Note: the PDK is modified. The flow below ran on IHP SG13G2 with a modified .lib file, in which the cells' delays, pin capacitances and power were randomly rescaled. The results are therefore not those of the original IHP SG13G2. The other PDK files (.lef, .gds, wire RC) are unchanged.

<file path="src/rtl/fsm_reinject_queue_pkg.sv">
// Shared types for the FSM reinject queue slice.
// Entry layout carried from the receive-side TCP FSM back into the flow pipe.
package fsm_reinject_queue_pkg;

    localparam int FLOWID_W = 8;
    localparam int SEQ_W    = 32;
    localparam int FLAGS_W  = 8;
    localparam int WIN_W    = 16;

    typedef struct packed {
        logic [SEQ_W-1:0]   seq_num;
        logic [SEQ_W-1:0]   ack_num;
        logic [FLAGS_W-1:0] flags;
        logic [WIN_W-1:0]   win_size;
    } tcp_hdr_t;

    typedef struct packed {
        logic [15:0] addr;
        logic [15:0] size;
    } payload_entry_t;

    typedef struct packed {
        tcp_hdr_t            tcp_hdr;
        logic [FLOWID_W-1:0] flowid;
        logic                payload_val;
        payload_entry_t      payload_entry;
    } fsm_reinject_queue_struct;

endpackage

</file>
<file path="src/rtl/fsm_reinject_q_ptr_ctrl.sv">
// Pointer bookkeeping for the reinject queue: fire decisions,
// full/empty/occupancy from registered pointers, sticky error.
module fsm_reinject_q_ptr_ctrl #(
    parameter  int DEPTH      = 8,
    localparam int LOG2_DEPTH = $clog2(DEPTH)
) (
    input  logic                  clk,
    input  logic                  rst_n,
    input  logic                  enq_val,
    input  logic                  deq_val,
    output logic                  enq_fire,
    output logic                  deq_fire,
    output logic [LOG2_DEPTH-1:0] wr_idx,
    output logic [LOG2_DEPTH-1:0] rd_idx,
    output logic                  full,
    output logic                  empty,
    output logic [LOG2_DEPTH:0]   occupancy,
    output logic                  err
);

    localparam logic [LOG2_DEPTH:0] PTR_ONE = {{LOG2_DEPTH{1'b0}}, 1'b1};

    logic [LOG2_DEPTH:0] wr_ptr;
    logic [LOG2_DEPTH:0] rd_ptr;

    assign wr_idx    = wr_ptr[LOG2_DEPTH-1:0];
    assign rd_idx    = rd_ptr[LOG2_DEPTH-1:0];
    assign empty     = wr_ptr == rd_ptr;
    assign full      = (wr_idx == rd_idx) &&
                       (wr_ptr[LOG2_DEPTH] != rd_ptr[LOG2_DEPTH]);
    assign occupancy = wr_ptr - rd_ptr;
    assign enq_fire  = enq_val && !full;
    assign deq_fire  = deq_val && !empty;

    // Rejected requests (overflow or underflow) latch err until reset.
    always_ff @(posedge clk or negedge rst_n) begin
        if (!rst_n) begin
            wr_ptr <= '0;
            rd_ptr <= '0;
            err    <= 1'b0;
        end else begin
            if (enq_fire) wr_ptr <= wr_ptr + PTR_ONE;
            if (deq_fire) rd_ptr <= rd_ptr + PTR_ONE;
            if ((enq_val && full) || (deq_val && empty)) err <= 1'b1;
        end
    end

endmodule

</file>
<file path="src/rtl/fsm_reinject_queue.sv">
// First-word fall-through FIFO feeding FSM reinjected packets
// to the established-pipe merger.
module fsm_reinject_queue
    import fsm_reinject_queue_pkg::*;
#(
    parameter  int DEPTH      = 8,
    localparam int LOG2_DEPTH = $clog2(DEPTH)
) (
    input  logic                     clk,
    input  logic                     rst_n,
    input  logic                     fsm_reinject_q_enq_req_val,
    input  fsm_reinject_queue_struct fsm_reinject_q_enq_req_data,
    output logic                     fsm_reinject_q_full,
    input  logic                     merger_fsm_reinject_q_deq_req_val,
    output fsm_reinject_queue_struct fsm_reinject_q_merger_deq_resp_data,
    output logic                     fsm_reinject_q_merger_empty,
    output logic [LOG2_DEPTH:0]      fsm_reinject_q_occupancy,
    output logic                     fsm_reinject_q_err
);

    fsm_reinject_queue_struct mem [DEPTH];

    logic                  enq_fire;
    logic                  deq_fire;
    logic [LOG2_DEPTH-1:0] wr_idx;
    logic [LOG2_DEPTH-1:0] rd_idx;

    fsm_reinject_q_ptr_ctrl #(
        .DEPTH (DEPTH)
    ) u_ptr_ctrl (
        .clk       (clk),
        .rst_n     (rst_n),
        .enq_val   (fsm_reinject_q_enq_req_val),
        .deq_val   (merger_fsm_reinject_q_deq_req_val),
        .enq_fire  (enq_fire),
        .deq_fire  (deq_fire),
        .wr_idx    (wr_idx),
        .rd_idx    (rd_idx),
        .full      (fsm_reinject_q_full),
        .empty     (fsm_reinject_q_merger_empty),
        .occupancy (fsm_reinject_q_occupancy),
        .err       (fsm_reinject_q_err)
    );

    // Storage carries no reset; stale slots are masked by the pointers.
    always_ff @(posedge clk) begin
        if (enq_fire) mem[wr_idx] <= fsm_reinject_q_enq_req_data;
    end

    assign fsm_reinject_q_merger_deq_resp_data = mem[rd_idx];

endmodule
</file>
<file path="config.mk">
export PLATFORM = ihp-sg13g2
export DESIGN_NAME = fsm_reinject_queue
export DESIGN_NICKNAME = d
export VERILOG_FILES = /design/src/rtl/fsm_reinject_queue_pkg.sv /design/src/rtl/fsm_reinject_q_ptr_ctrl.sv /design/src/rtl/fsm_reinject_queue.sv
export SDC_FILE = /design/constraint.sdc
export NUM_CORES = 1
export LEC_CHECK = 0
export ABC_CLOCK_PERIOD_IN_PS = 3670
export BUFFER_PORTS_ARGS = -buffer_cell sg13g2_buf_2
export CORE_AREA = 18 18 476 479
export DETAILED_ROUTE_END_ITERATION = 16
export DIE_AREA = 0 0 494 497
export HOLD_SLACK_MARGIN = 0.1
export LIB_FILES = /design/modified/sg13g2_stdcell_typ_1p20V_25C.lib
export PLACE_DENSITY = 0.58
export SYNTH_ARGS = -nofsm -noshare
export SYNTH_HDL_FRONTEND = slang
export SYNTH_SLANG_ARGS = --single-unit
</file>
<file path="constraint.sdc">
create_clock -name clk -period 3.67 [get_ports clk]
set_input_delay 0.1835 -clock clk [delete_from_list [all_inputs] [get_ports clk]]
set_output_delay 0.1835 -clock clk [all_outputs]
set_load 0.01 [all_outputs]
</file>
<file path="ihp-sg13g2_excerpts/config.mk">
# Some lines of ihp-sg13g2/config.mk
# A value set with ?= is a default, which the design's own settings replace.
export DONT_USE_CELLS += \
sg13g2_lgcp_1 \
sg13g2_sighold \
sg13g2_slgcp_1 \
sg13g2_dfrbp_2
export CORE_MARGIN ?= 17.5
export PLACE_DENSITY ?= 0.65
export MIN_ROUTING_LAYER    ?= Metal2
export MAX_ROUTING_LAYER    ?= Metal5
</file>
<file path="ihp-sg13g2_excerpts/tech.lef">
# Some lines of ihp-sg13g2/lef/sg13g2_tech.lef
LAYER Metal1
  TYPE ROUTING ;
  DIRECTION HORIZONTAL ;
  PITCH 0.42 ;
  WIDTH 0.16 ;
END Metal1
LAYER Metal2
  TYPE ROUTING ;
  DIRECTION VERTICAL ;
  PITCH 0.48 ;
  WIDTH 0.20 ;
END Metal2
LAYER Metal3
  TYPE ROUTING ;
  DIRECTION HORIZONTAL ;
  PITCH 0.42 ;
  WIDTH 0.20 ;
END Metal3
LAYER Metal4
  TYPE ROUTING ;
  DIRECTION VERTICAL ;
  PITCH 0.48 ;
  WIDTH 0.20 ;
END Metal4
LAYER Metal5
  TYPE ROUTING ;
  DIRECTION HORIZONTAL ;
  PITCH 0.42 ;
  WIDTH 0.20 ;
END Metal5
# Some lines of ihp-sg13g2/lef/sg13g2_stdcell.lef
SITE CoreSite
  CLASS CORE ;
  SIZE 0.48 BY 3.78 ;
END CoreSite
</file>
<file path="ihp-sg13g2_excerpts/setRC.tcl">
# Some lines of ihp-sg13g2/setRC.tcl
# Resistance in kohm and capacitance in pF, per um of wire. Final timing uses extracted values instead.
set_layer_rc -layer Metal2 -resistance 2.53519E-03 -capacitance 1.69121E-04
set_layer_rc -layer Metal3 -resistance 1.54329E-03 -capacitance 1.82832E-04
set_layer_rc -layer Metal4 -resistance 6.31424E-04 -capacitance 1.66454E-04
set_layer_rc -layer Metal5 -resistance 6.84051E-04 -capacitance 8.57431E-05
set_wire_rc -signal -resistance 2.07259E-03 -capacitance 1.73072E-04
set_wire_rc -clock -resistance 2.48603E-03 -capacitance 1.44812E-04
</file>
<file path="ihp-sg13g2_excerpts/modified/cells.lib">
/* modified .lib: these are not the original PDK's values */
/* An excerpt, not the whole library; the values are the modified ones that the flow read. Cells:
   for some kinds of gate, the type with the most instances after synthesis. It also covers part of
   the worst setup path after synthesis. Some of that path's arcs have their delay table, with only
   the index points near the path's slews and loads. Where several tables fit an arc's edges, the
   slowest sets its delay; tables that set no delay on this path are left out. Further tables are
   examples, with their first few index points only. Other cells, attributes and tables are omitted.
   */
/* /design/modified/sg13g2_stdcell_typ_1p20V_25C.lib (modified) */
library (sg13g2_stdcell_typ_1p20V_25C) {
  delay_model : table_lookup;
  capacitive_load_unit (1,pf);
  leakage_power_unit : "1pW";
  time_unit : "1ns";
  voltage_unit : "1V";
  nom_voltage : 1.2;
  power_lut_template (POWER_7x7ds1) {
    variable_1 : input_transition_time;
    variable_2 : total_output_net_capacitance;
  }
  lu_table_template (TIMING_DELAY_7x7ds1) {
    variable_1 : input_net_transition;
    variable_2 : total_output_net_capacitance;
  }
  power_lut_template (passive_POWER_7x1ds1) {
    variable_1 : input_transition_time;
  }
  cell (sg13g2_a21oi_1) {
    area : 9.072;
    cell_leakage_power : 88.1473;
    pin (Y) {
      direction : "output";
      function : "!((A1*A2)+B1)";
      timing () {
        related_pin : "A1";
        timing_sense : negative_unate;
        timing_type : combinational;
        cell_rise (TIMING_DELAY_7x7ds1) {
          index_1 ("0.0186, 0.0966");
          index_2 ("0.001, 0.0234, 0.039");
          values ( \
            "0.0628597, 0.239462, 0.360106", \
            "0.0973481, 0.282957, 0.404169" \
          );
        }
      }
    }
    pin (A1) {
      direction : "input";
      capacitance : 0.00274267;
      rise_capacitance : 0.00271719;
      fall_capacitance : 0.00276815;
    }
    pin (A2) {
      direction : "input";
      capacitance : 0.00277504;
      rise_capacitance : 0.0028172;
      fall_capacitance : 0.00273288;
    }
    pin (B1) {
      direction : "input";
      capacitance : 0.00261924;
      rise_capacitance : 0.00268341;
      fall_capacitance : 0.00255509;
    }
  }
  cell (sg13g2_and2_1) {
    area : 9.072;
    cell_leakage_power : 119.721;
    pin (X) {
      direction : "output";
      function : "(A*B)";
      timing () {
        related_pin : "A";
        timing_sense : positive_unate;
        timing_type : combinational;
        cell_rise (TIMING_DELAY_7x7ds1) {
          index_1 ("0.0186, 0.0966, 0.174");
          index_2 ("0.001, 0.0234");
          values ( \
            "0.0470712, 0.0959082", \
            "0.0699259, 0.119454", \
            "0.0849238, 0.135038" \
          );
        }
      }
    }
    pin (A) {
      direction : "input";
      capacitance : 0.00320363;
      rise_capacitance : 0.00320591;
      fall_capacitance : 0.00320133;
    }
    pin (B) {
      direction : "input";
      capacitance : 0.00319551;
      rise_capacitance : 0.00326277;
      fall_capacitance : 0.00312825;
    }
  }
  cell (sg13g2_buf_1) {
    area : 7.2576;
    cell_leakage_power : 57.3648;
    pin (X) {
      direction : "output";
      function : "A";
      internal_power () {
        related_pin : "A";
        rise_power (POWER_7x7ds1) {
          index_1 ("0.0186, 0.0966, 0.174");
          index_2 ("0.001, 0.0234, 0.039");
          values ( \
            "0.00662873, 0.00710433, 0.00709211", \
            "0.00631394, 0.00670377, 0.00679286", \
            "0.00635801, 0.00664398, 0.00665398" \
          );
        }
      }
    }
    pin (A) {
      direction : "input";
      capacitance : 0.00262553;
      rise_capacitance : 0.00265957;
      fall_capacitance : 0.0025915;
    }
  }
  cell (sg13g2_buf_8) {
    area : 23.5872;
    pin (X) {
      direction : "output";
      function : "A";
      timing () {
        related_pin : "A";
        timing_sense : positive_unate;
        timing_type : combinational;
        cell_fall (TIMING_DELAY_7x7ds1) {
          index_1 ("0.0186, 0.0966");
          index_2 ("0.001, 0.1872");
          values ( \
            "0.0813226, 0.165873", \
            "0.129255, 0.215367" \
          );
        }
      }
    }
    pin (A) {
      direction : "input";
      capacitance : 0.0099363;
      rise_capacitance : 0.0101023;
      fall_capacitance : 0.00977036;
    }
  }
  cell (sg13g2_dfrbpq_1) {
    area : 48.9888;
    cell_leakage_power : 433.939;
    pin (Q) {
      direction : "output";
      function : "IQ";
      timing () {
        related_pin : "CLK";
        timing_sense : non_unate;
        timing_type : rising_edge;
        cell_fall (TIMING_DELAY_7x7ds1) {
          index_1 ("0.0186, 0.0966, 0.174");
          index_2 ("0.001, 0.0234, 0.039");
          values ( \
            "0.177428, 0.240486, 0.280291", \
            "0.220678, 0.283881, 0.323843", \
            "0.249754, 0.312923, 0.352842" \
          );
        }
      }
    }
    pin (CLK) {
      direction : "input";
      capacitance : 0.00299125;
      rise_capacitance : 0.0032069;
      fall_capacitance : 0.00273967;
      internal_power () {
        rise_power (passive_POWER_7x1ds1) {
          index_1 ("0.0186, 0.0966");
          values ( \
            "0.0149132, 0.0143917" \
          );
        }
      }
    }
    pin (D) {
      direction : "input";
      capacitance : 0.00153319;
      rise_capacitance : 0.00152229;
      fall_capacitance : 0.0015441;
    }
    pin (RESET_B) {
      direction : "input";
      capacitance : 0.00549359;
      rise_capacitance : 0.00550432;
      fall_capacitance : 0.00548465;
    }
    ff (IQ,IQN) {
      clear : "RESET_B'";
      clocked_on : "CLK";
      next_state : "D";
    }
  }
  cell (sg13g2_inv_1) {
    area : 5.4432;
    cell_leakage_power : 41.5821;
    pin (Y) {
      direction : "output";
      function : "!(A)";
      timing () {
        related_pin : "A";
        timing_sense : negative_unate;
        timing_type : combinational;
        cell_rise (TIMING_DELAY_7x7ds1) {
          index_1 ("0.0186, 0.0966, 0.174");
          index_2 ("0.001, 0.0234, 0.039");
          values ( \
            "0.0193308, 0.0798031, 0.120449", \
            "0.0374434, 0.119736, 0.162001", \
            "0.0464917, 0.151368, 0.198563" \
          );
        }
      }
    }
    pin (A) {
      direction : "input";
      capacitance : 0.0031542;
      rise_capacitance : 0.00321112;
      fall_capacitance : 0.00309728;
    }
  }
  cell (sg13g2_mux2_1) {
    area : 18.144;
    cell_leakage_power : 110.853;
    pin (X) {
      direction : "output";
      function : "(!S*A0)+(S*A1)";
      timing () {
        related_pin : "S";
        timing_sense : negative_unate;
        timing_type : combinational;
        when : "(A0 * !A1)";
        cell_fall (TIMING_DELAY_7x7ds1) {
          index_1 ("0.0186, 0.0966");
          index_2 ("0.001, 0.0234");
          values ( \
            "0.153854, 0.227199", \
            "0.190911, 0.264177" \
          );
        }
      }
      internal_power () {
        related_pin : "S";
        rise_power (POWER_7x7ds1) {
          index_1 ("0.0186, 0.0966");
          index_2 ("0.001, 0.0234");
          values ( \
            "0.00980291, 0.010214", \
            "0.00970426, 0.0100945" \
          );
        }
      }
    }
    pin (A0) {
      direction : "input";
      capacitance : 0.00247469;
      rise_capacitance : 0.00251248;
      fall_capacitance : 0.00243689;
    }
    pin (A1) {
      direction : "input";
      capacitance : 0.0025673;
      rise_capacitance : 0.00260494;
      fall_capacitance : 0.00252966;
    }
    pin (S) {
      direction : "input";
      capacitance : 0.00449478;
      rise_capacitance : 0.00453597;
      fall_capacitance : 0.00445359;
    }
  }
  cell (sg13g2_nand2_1) {
    area : 7.2576;
    cell_leakage_power : 66.6214;
    pin (Y) {
      direction : "output";
      function : "!(A*B)";
      timing () {
        related_pin : "A";
        timing_sense : negative_unate;
        timing_type : combinational;
        cell_rise (TIMING_DELAY_7x7ds1) {
          index_1 ("0.0186, 0.0966");
          index_2 ("0.001, 0.0234");
          values ( \
            "0.016357, 0.0625394", \
            "0.031468, 0.0932494" \
          );
        }
      }
    }
    pin (A) {
      direction : "input";
      capacitance : 0.0026262;
      rise_capacitance : 0.00266415;
      fall_capacitance : 0.00258824;
    }
    pin (B) {
      direction : "input";
      capacitance : 0.00271009;
      rise_capacitance : 0.00281739;
      fall_capacitance : 0.00260278;
    }
  }
  cell (sg13g2_nor2b_1) {
    area : 9.072;
    cell_leakage_power : 75.5496;
    pin (Y) {
      direction : "output";
      function : "!(A+!B_N)";
    }
    pin (A) {
      direction : "input";
      capacitance : 0.00306965;
      rise_capacitance : 0.00314725;
      fall_capacitance : 0.00299206;
    }
    pin (B_N) {
      direction : "input";
      capacitance : 0.00237923;
      rise_capacitance : 0.00241094;
      fall_capacitance : 0.00234753;
    }
  }
  cell (sg13g2_nor4_2) {
    area : 21.7728;
    pin (Y) {
      direction : "output";
      function : "!(A+B+C+D)";
      timing () {
        related_pin : "B";
        timing_sense : negative_unate;
        timing_type : combinational;
        cell_rise (TIMING_DELAY_7x7ds1) {
          index_1 ("0.0186, 0.0966, 0.174");
          index_2 ("0.001, 0.0468");
          values ( \
            "0.0968258, 0.3469", \
            "0.119913, 0.371196", \
            "0.134938, 0.390519" \
          );
        }
      }
    }
    pin (A) {
      direction : "input";
      capacitance : 0.00604682;
      rise_capacitance : 0.00597697;
      fall_capacitance : 0.00611667;
    }
    pin (B) {
      direction : "input";
      capacitance : 0.00600302;
      rise_capacitance : 0.0059848;
      fall_capacitance : 0.00602122;
    }
    pin (C) {
      direction : "input";
      capacitance : 0.00595566;
      rise_capacitance : 0.00598516;
      fall_capacitance : 0.00592617;
    }
    pin (D) {
      direction : "input";
      capacitance : 0.00581067;
      rise_capacitance : 0.00600461;
      fall_capacitance : 0.00561672;
    }
  }
  cell (sg13g2_o21ai_1) {
    area : 9.072;
    cell_leakage_power : 79.7832;
    pin (Y) {
      direction : "output";
      function : "!((A1+A2)*B1)";
      timing () {
        related_pin : "A1";
        timing_sense : negative_unate;
        timing_type : combinational;
        cell_rise (TIMING_DELAY_7x7ds1) {
          index_1 ("0.0186, 0.0966");
          index_2 ("0.001, 0.0234, 0.039");
          values ( \
            "0.0741941, 0.248226, 0.367392", \
            "0.105837, 0.284196, 0.403676" \
          );
        }
      }
    }
    pin (A1) {
      direction : "input";
      capacitance : 0.00313554;
      rise_capacitance : 0.00322169;
      fall_capacitance : 0.0030494;
    }
    pin (A2) {
      direction : "input";
      capacitance : 0.00310676;
      rise_capacitance : 0.00328061;
      fall_capacitance : 0.0029329;
    }
    pin (B1) {
      direction : "input";
      capacitance : 0.00298496;
      rise_capacitance : 0.00306865;
      fall_capacitance : 0.00290127;
    }
  }
  cell (sg13g2_or3_2) {
    area : 14.5152;
    cell_leakage_power : 138.012;
    pin (X) {
      direction : "output";
      function : "(A+B+C)";
      timing () {
        related_pin : "A";
        timing_sense : positive_unate;
        timing_type : combinational;
        cell_rise (TIMING_DELAY_7x7ds1) {
          index_1 ("0.0186, 0.0966, 0.174");
          index_2 ("0.001, 0.0468");
          values ( \
            "0.0625537, 0.124426", \
            "0.0993258, 0.161792", \
            "0.125672, 0.189841" \
          );
        }
      }
    }
    pin (A) {
      direction : "input";
      capacitance : 0.00227541;
      rise_capacitance : 0.0022827;
      fall_capacitance : 0.0022681;
    }
    pin (B) {
      direction : "input";
      capacitance : 0.00221896;
      rise_capacitance : 0.00224957;
      fall_capacitance : 0.00218834;
    }
    pin (C) {
      direction : "input";
      capacitance : 0.0021091;
      rise_capacitance : 0.0021956;
      fall_capacitance : 0.00202261;
    }
  }
  cell (sg13g2_tiehi) {
    area : 7.2576;
    cell_leakage_power : 41.8076;
    pin (L_HI) {
      direction : "output";
      function : "1";
    }
  }
  cell (sg13g2_xor2_1) {
    area : 14.5152;
    cell_leakage_power : 133.068;
    pin (X) {
      direction : "output";
      function : "(A^B)";
      timing () {
        related_pin : "A";
        timing_sense : positive_unate;
        timing_type : combinational;
        when : "!B";
        cell_fall (TIMING_DELAY_7x7ds1) {
          index_1 ("0.0186, 0.0966");
          index_2 ("0.001, 0.0234");
          values ( \
            "0.0920397, 0.156649", \
            "0.122411, 0.188085" \
          );
        }
      }
    }
    pin (A) {
      direction : "input";
      capacitance : 0.00511329;
      rise_capacitance : 0.00517415;
      fall_capacitance : 0.00505242;
    }
    pin (B) {
      direction : "input";
      capacitance : 0.00457069;
      rise_capacitance : 0.00464293;
      fall_capacitance : 0.00449846;
    }
  }
}
</file>
Results with the modified .lib:
# Word-level counts from Yosys, hierarchy flattened
# Memory sizes are Yosys's and may differ from the RTL's.
# Cells that the tools add are included.
# totals
ff_bits,9
mem_bits_rw,1032
word_cells,20
n_memories,1
# mem_list
name,depth,word_bits,read_ports,rd_ports_with_merged_regs,wr,line,rtl
mem,8,129,1,0,1,fsm_reinject_queue.sv:21,fsm_reinject_queue_struct mem [DEPTH];
# op_classes
n_addsub,3
eq_ne,3
muxes,2
n_reduce_logical,8
# ops
cell,count
adder 4 x 1 -> 4 bit (second input constant),2
logical AND 1 bit,5
== test 4 bit,1
subtractor 4 bit,1
== test 3 bit,1
zero test 1 bit,2
2-to-1 mux 1 bit,2
logical OR 1 bit,1
!= test 1 bit,1

# Logic depth before layout (Yosys ltp)
# depth
word_depth,6
ltp_mapped,9
depth_no_buf,4

# Cells and area by module
# Synthesis repeated with hierarchy kept, for this count alone.
# hier_totals
cells_unflattened,2854
hier_area_um2,87925.8
# modules_own_cells
module,instances,cells_per_inst,area_each_um2,seq_area_each_um2
fsm_reinject_queue,1,2790,86922.5,50556.4
fsm_reinject_q_ptr_ctrl,1,64,1003.4,440.9

# Worst setup path after synthesis
# Ideal clock, no wire load.
# synth_timing
path_kind,reg2reg
from,register u_ptr_ctrl.rd_ptr[2]
to,memory mem[3][100] in the netlist's numbering
setup_time_ns,0.142
t_arrival_ns,1.469
required_ns,3.528
slack_ns,2.059
path_stages_with_launch,10
n_path_buf,5
synth_period_minus_slack_ns,1.611
path_cell_list,dfrbpq_1 -> buf_8 -> xor2_1 -> nor4_2 -> buf_8 -> or3_2 -> buf_8 -> buf_16 -> buf_16 -> mux2_1
# synth_between
elab_chain_len,6
# synth_lines
element,line,rtl
start: declaration,fsm_reinject_q_ptr_ctrl.sv:24,logic [LOG2_DEPTH:0] rd_ptr;
start signal: assignment,fsm_reinject_q_ptr_ctrl.sv:43,if (deq_fire) rd_ptr <= rd_ptr + PTR_ONE;
== test 3 bit,fsm_reinject_q_ptr_ctrl.sv:29,assign full = (wr_idx == rd_idx) &&
logical AND 1 bit,fsm_reinject_q_ptr_ctrl.sv:29,
net fsm_reinject_q_full,fsm_reinject_queue.sv:13,"output logic fsm_reinject_q_full,"
zero test 1 bit,fsm_reinject_q_ptr_ctrl.sv:32,assign enq_fire = enq_val && !full;
logical AND 1 bit,fsm_reinject_q_ptr_ctrl.sv:32,
2-to-1 mux 1 bit,fsm_reinject_queue.sv:47,if (enq_fire) mem[wr_idx] <= fsm_reinject_q_enq_req_data;
2-to-1 mux 1 bit (not written as such),fsm_reinject_queue.sv:47,
end: declaration,fsm_reinject_queue.sv:21,
# The timed path passes the listed nets, and every way through them passes these cells.

# Use of the excerpt's cells after synthesis
# synth_cell_usage
cell,count,total_area_um2
mux2_1,1163,21101.5
dfrbpq_1,1041,50997.3
buf_1,182,1320.9
buf_8,78,1839.8
nand2_1,8,58.1
xor2_1,7,101.6
o21ai_1,7,63.5
inv_1,6,32.7
a21oi_1,5,45.4
nor2b_1,3,27.2
or3_2,2,29.0
and2_1,2,18.1
nor4_2,1,21.8
tiehi,1,7.3
types not in the excerpt (17),354,11887.9
all cells,2860,87552.1

# Worst setup path after synthesis, arc by arc
# Ideal clock, no wire load.
# synth_launch
path_kind,reg2reg
launch_clk_at_ns,0.0000
# synth_arcs
cell,arc,edge_in_out,in_slew_ns,load_cap_pF,cell_delay_ns
dfrbpq_1,CLK -> Q,rise -> fall,0.0000,0.0098,0.1918
buf_8,A -> X,fall -> fall,0.0456,0.0257,0.1092
xor2_1,A -> X,fall -> fall,0.0336,0.0137,0.1348
nor4_2,B -> Y,fall -> rise,0.1045,0.0195,0.2231
buf_8,A -> X,rise -> rise,0.2094,0.0388,0.1832
or3_2,A -> X,rise -> rise,0.0528,0.0101,0.0910
buf_8,A -> X,rise -> rise,0.0310,0.0706,0.1151
buf_16,A -> X,rise -> rise,0.0625,0.1609,0.1408
buf_16,A -> X,rise -> rise,0.0706,0.0454,0.1160
mux2_1,S -> X,rise -> fall,0.0355,0.0015,0.1637
# synth_capture
t_arrival_ns,1.4686
required_ns,3.5279
slack_ns,2.0593

Results with the modified .lib:
==> reports/metrics.yaml <==
synth.distinct_cells: 31
holdWs_ns: 0.3340
dp_hpwl_um: 111300
syn_avg_cell_area_um2: 30.61
netlist_instances: 2860
slew_headroom_pct: 76.76
initial_core_util_pct: 41.85
design_area_um2: 105300
postRouteAntennaNets: 0
grt_usage_pct: 7.970
arrival_ns: 3.09
port_buffers: 268
drv_cap: 0
rsz0062_at_grt: "no"
drive_gt1_share_pct: 10.92
reg2regPathDepth: 8
core_area_um2: 209200
fmax_mhz: 305.2
setup-violations-final: 0
yosys-top-cells-count: "mux2_1 (1163), dfrbpq_1 (1041), mux4_1 (258), buf_1 (182), buf_8 (78)"
diodes: 0
start_kind: "flop"
yosys_warnings: 1
cts_tree: "done"
synth.cell_area_um2: 87550
wl_per_cell_um: 34.32
crit_required_ns: 3.49
min_path_type: "input pin to asynchronous set/reset pin"
cellLeakagePower_uw: 5.141
cp-end-kind: "output port"
ys_ff_latch: 1041
min_period_ns: 3.277
crit_fanout: 8
drv_slew: 0
cts_max_path_buffers: 4
ys_seq_area_share_pct: 58.25
die-area_um2: 245500
max-vdd-ir-drop_uv: 7376
drtIter0Drc: 617
grt_pass1_wl_um: 228800
clkSinkCount: 1041
tapCellCount: 0
drc: 0
row_count: 121
finalSetupTns_ns: 0
synth_top_cell_by_area: "dfrbpq_1"
min_period_over_period_pct: 89.29
postPlaceCellArea_um2: 94830
clock_latency_ns: 0.59
io_pins: 269
grt_pass1_vias: 29303
finClkSkew_ns: 0.02231
area_growth_pct: 20.33
antenna_found_initial: 1
num_vias: 25312
synth_flop_cell: "dfrbpq_1"
pwr_density_cell_nw_per_um2: 575.5
gr-total-overflow: 0
h-tree-depth: 5
worst_slew_pin_slew_ns: 0.5827
drv_fanout: 1
die-height_um: 497
num-nets-final: 4580
violations: "max-fanout violations"
status: "finished with violations"
cts_root_buf: "buf_16"
yosysTopAreaCellShare_pct: 58.25
synth_area_leaders: "dfrbpq_1 (58%), mux2_1 (24%), mux4_1 (11%)"
clk_pin_slew_worst_paths_ns: 0.03
die_w_um: 494
grt_max_degree: 17
yosysMostFrequentCell: "mux2_1"
gp_congestion: 0.4826
dr.pass1.iters: 4
cts_made_buffers: 180
wl_um: 152700
viasPerCell: 5.688
worstSetupPathType: "flop to output port"
hold_viol: 0
## worst paths after layout
kind,startpoint,endpoint,slack (ns)
setup / recovery,u_ptr_ctrl.rd_ptr[0]$_DFFE_PN0P_,fsm_reinject_q_merger_deq_resp_data[91],0.39
setup reg to reg,u_ptr_ctrl.rd_ptr[1]$_DFFE_PN0P_,mem[2][18]$_DFFE_PP_,0.94
min in group clk,mem[4][2]$_DFFE_PP_,mem[4][2]$_DFFE_PP_,0.36
max in group asynchronous,rst_n,u_ptr_ctrl.wr_ptr[1]$_DFFE_PN0P_,2.89
hold reg to reg,mem[4][2]$_DFFE_PP_,mem[4][2]$_DFFE_PP_,0.36
hold / removal,rst_n,u_ptr_ctrl.err$_DFFE_PN0P_,0.33
## logic make-up (layout without fill, tap and decap cells)
kind of cell    after synthesis  count (layout)  share of synthesized area [%]
flops                      1041            1041                          58.25
mux                        1421            1421                          35.33
simple gates                 32              32                         0.3647
other cells                   1            1032                       0.008289
buf+inv                     339             898                          5.697
compound gates               15              15                         0.1699
xor+xnor                     11              11                         0.1824
## per-layer routing
metal   GRT usage, %  up-vias  wire length [um]
Metal1             -    13808                 -
Metal2         18.75    11418             81250
Metal3         13.56       86             70280
Metal4             0        0              1183
Metal5             0        -                 0
## sequential cells by signal (all words and copies together) (netlist names)
signal and flops:
u_ptr_ctrl.wr_ptr 4, mem 1032, u_ptr_ctrl.rd_ptr 4, u_ptr_ctrl.err 1
## cell usage in the layout, fill, tap and decap left out
| master | instances |
|---|---|
| a21o_1 | 2 |
| a21oi_1 | 5 |
| a221oi_1 | 1 |
| and2_1 | 2 |
| and4_1 | 1 |
| buf_1 | 278 |
| buf_16 | 184 |
| buf_2 | 293 |
| buf_4 | 1 |
| buf_8 | 3 |
| dfrbpq_1 | 1041 |
| dlygate4sd3_1 | 132 |
| inv_1 | 7 |
| mux2_1 | 1163 |
| mux4_1 | 258 |
| nand2_1 | 8 |
| nand2b_1 | 1 |
| nand3_1 | 2 |
| nand4_1 | 1 |
| nor2_1 | 3 |
| nor2b_1 | 3 |
| nor3_1 | 3 |
| nor3_2 | 1 |
| nor4_1 | 2 |
| nor4_2 | 1 |
| o21ai_1 | 7 |
| or2_1 | 1 |
| or3_2 | 2 |
| or4_2 | 1 |
| tiehi | 1032 |
| xnor2_1 | 4 |
| xor2_1 | 7 |
## area by class of cell
type	instances	area, um^2
sequential	1041	51000
timing repair buffer	707	6916
multi-input combinational	1479	31560
inverter	6	32.66
tie	1032	7490
clock inverter	1	5.443
fill	10986	103900
clock buffer	184	8346
## stage by stage
| stage | utilization (%) | total power [uW] | worst slack (ns) | cells |
|---|---|---|---|---|
| final | 50.35 | 60630 | 0.3932 | 4450 |
| after detailed placement | 45.33 | 48800 | 0.5714 | 4133 |
| after global routing | 50.35 | 62980 | 0.01107 | 4450 |
| after CTS | 50.35 | 61260 | 0.1143 | 4450 |
| after floorplan | - | 44590 | 2.059 | 3891 |
| after global placement | 45.33 | 48680 | 0.5626 | 4133 |
## worst max-delay path: stages, from the launching register on
cell and delay, ns:
dfrbpq_1 0.30, buf_1 0.29, buf_1 0.33, buf_1 0.50, buf_1 0.48, mux4_1 0.36
mux2_1 0.14, buf_2 0.12
## timing repair
item                                     CTS  global route
pin swaps                                  0             0
endpoints found under the hold margin   1042             0
gates resized for setup                    2             2
endpoints found under the setup margin     7             2
setup buffers                              0             0
hold buffers                             132             0
## power breakdown
group,switching [uW],internal (uW)
registers,1760,31200
clock network,3850,8450
logic,5360,10000
(Power assumes the default switching activity.)
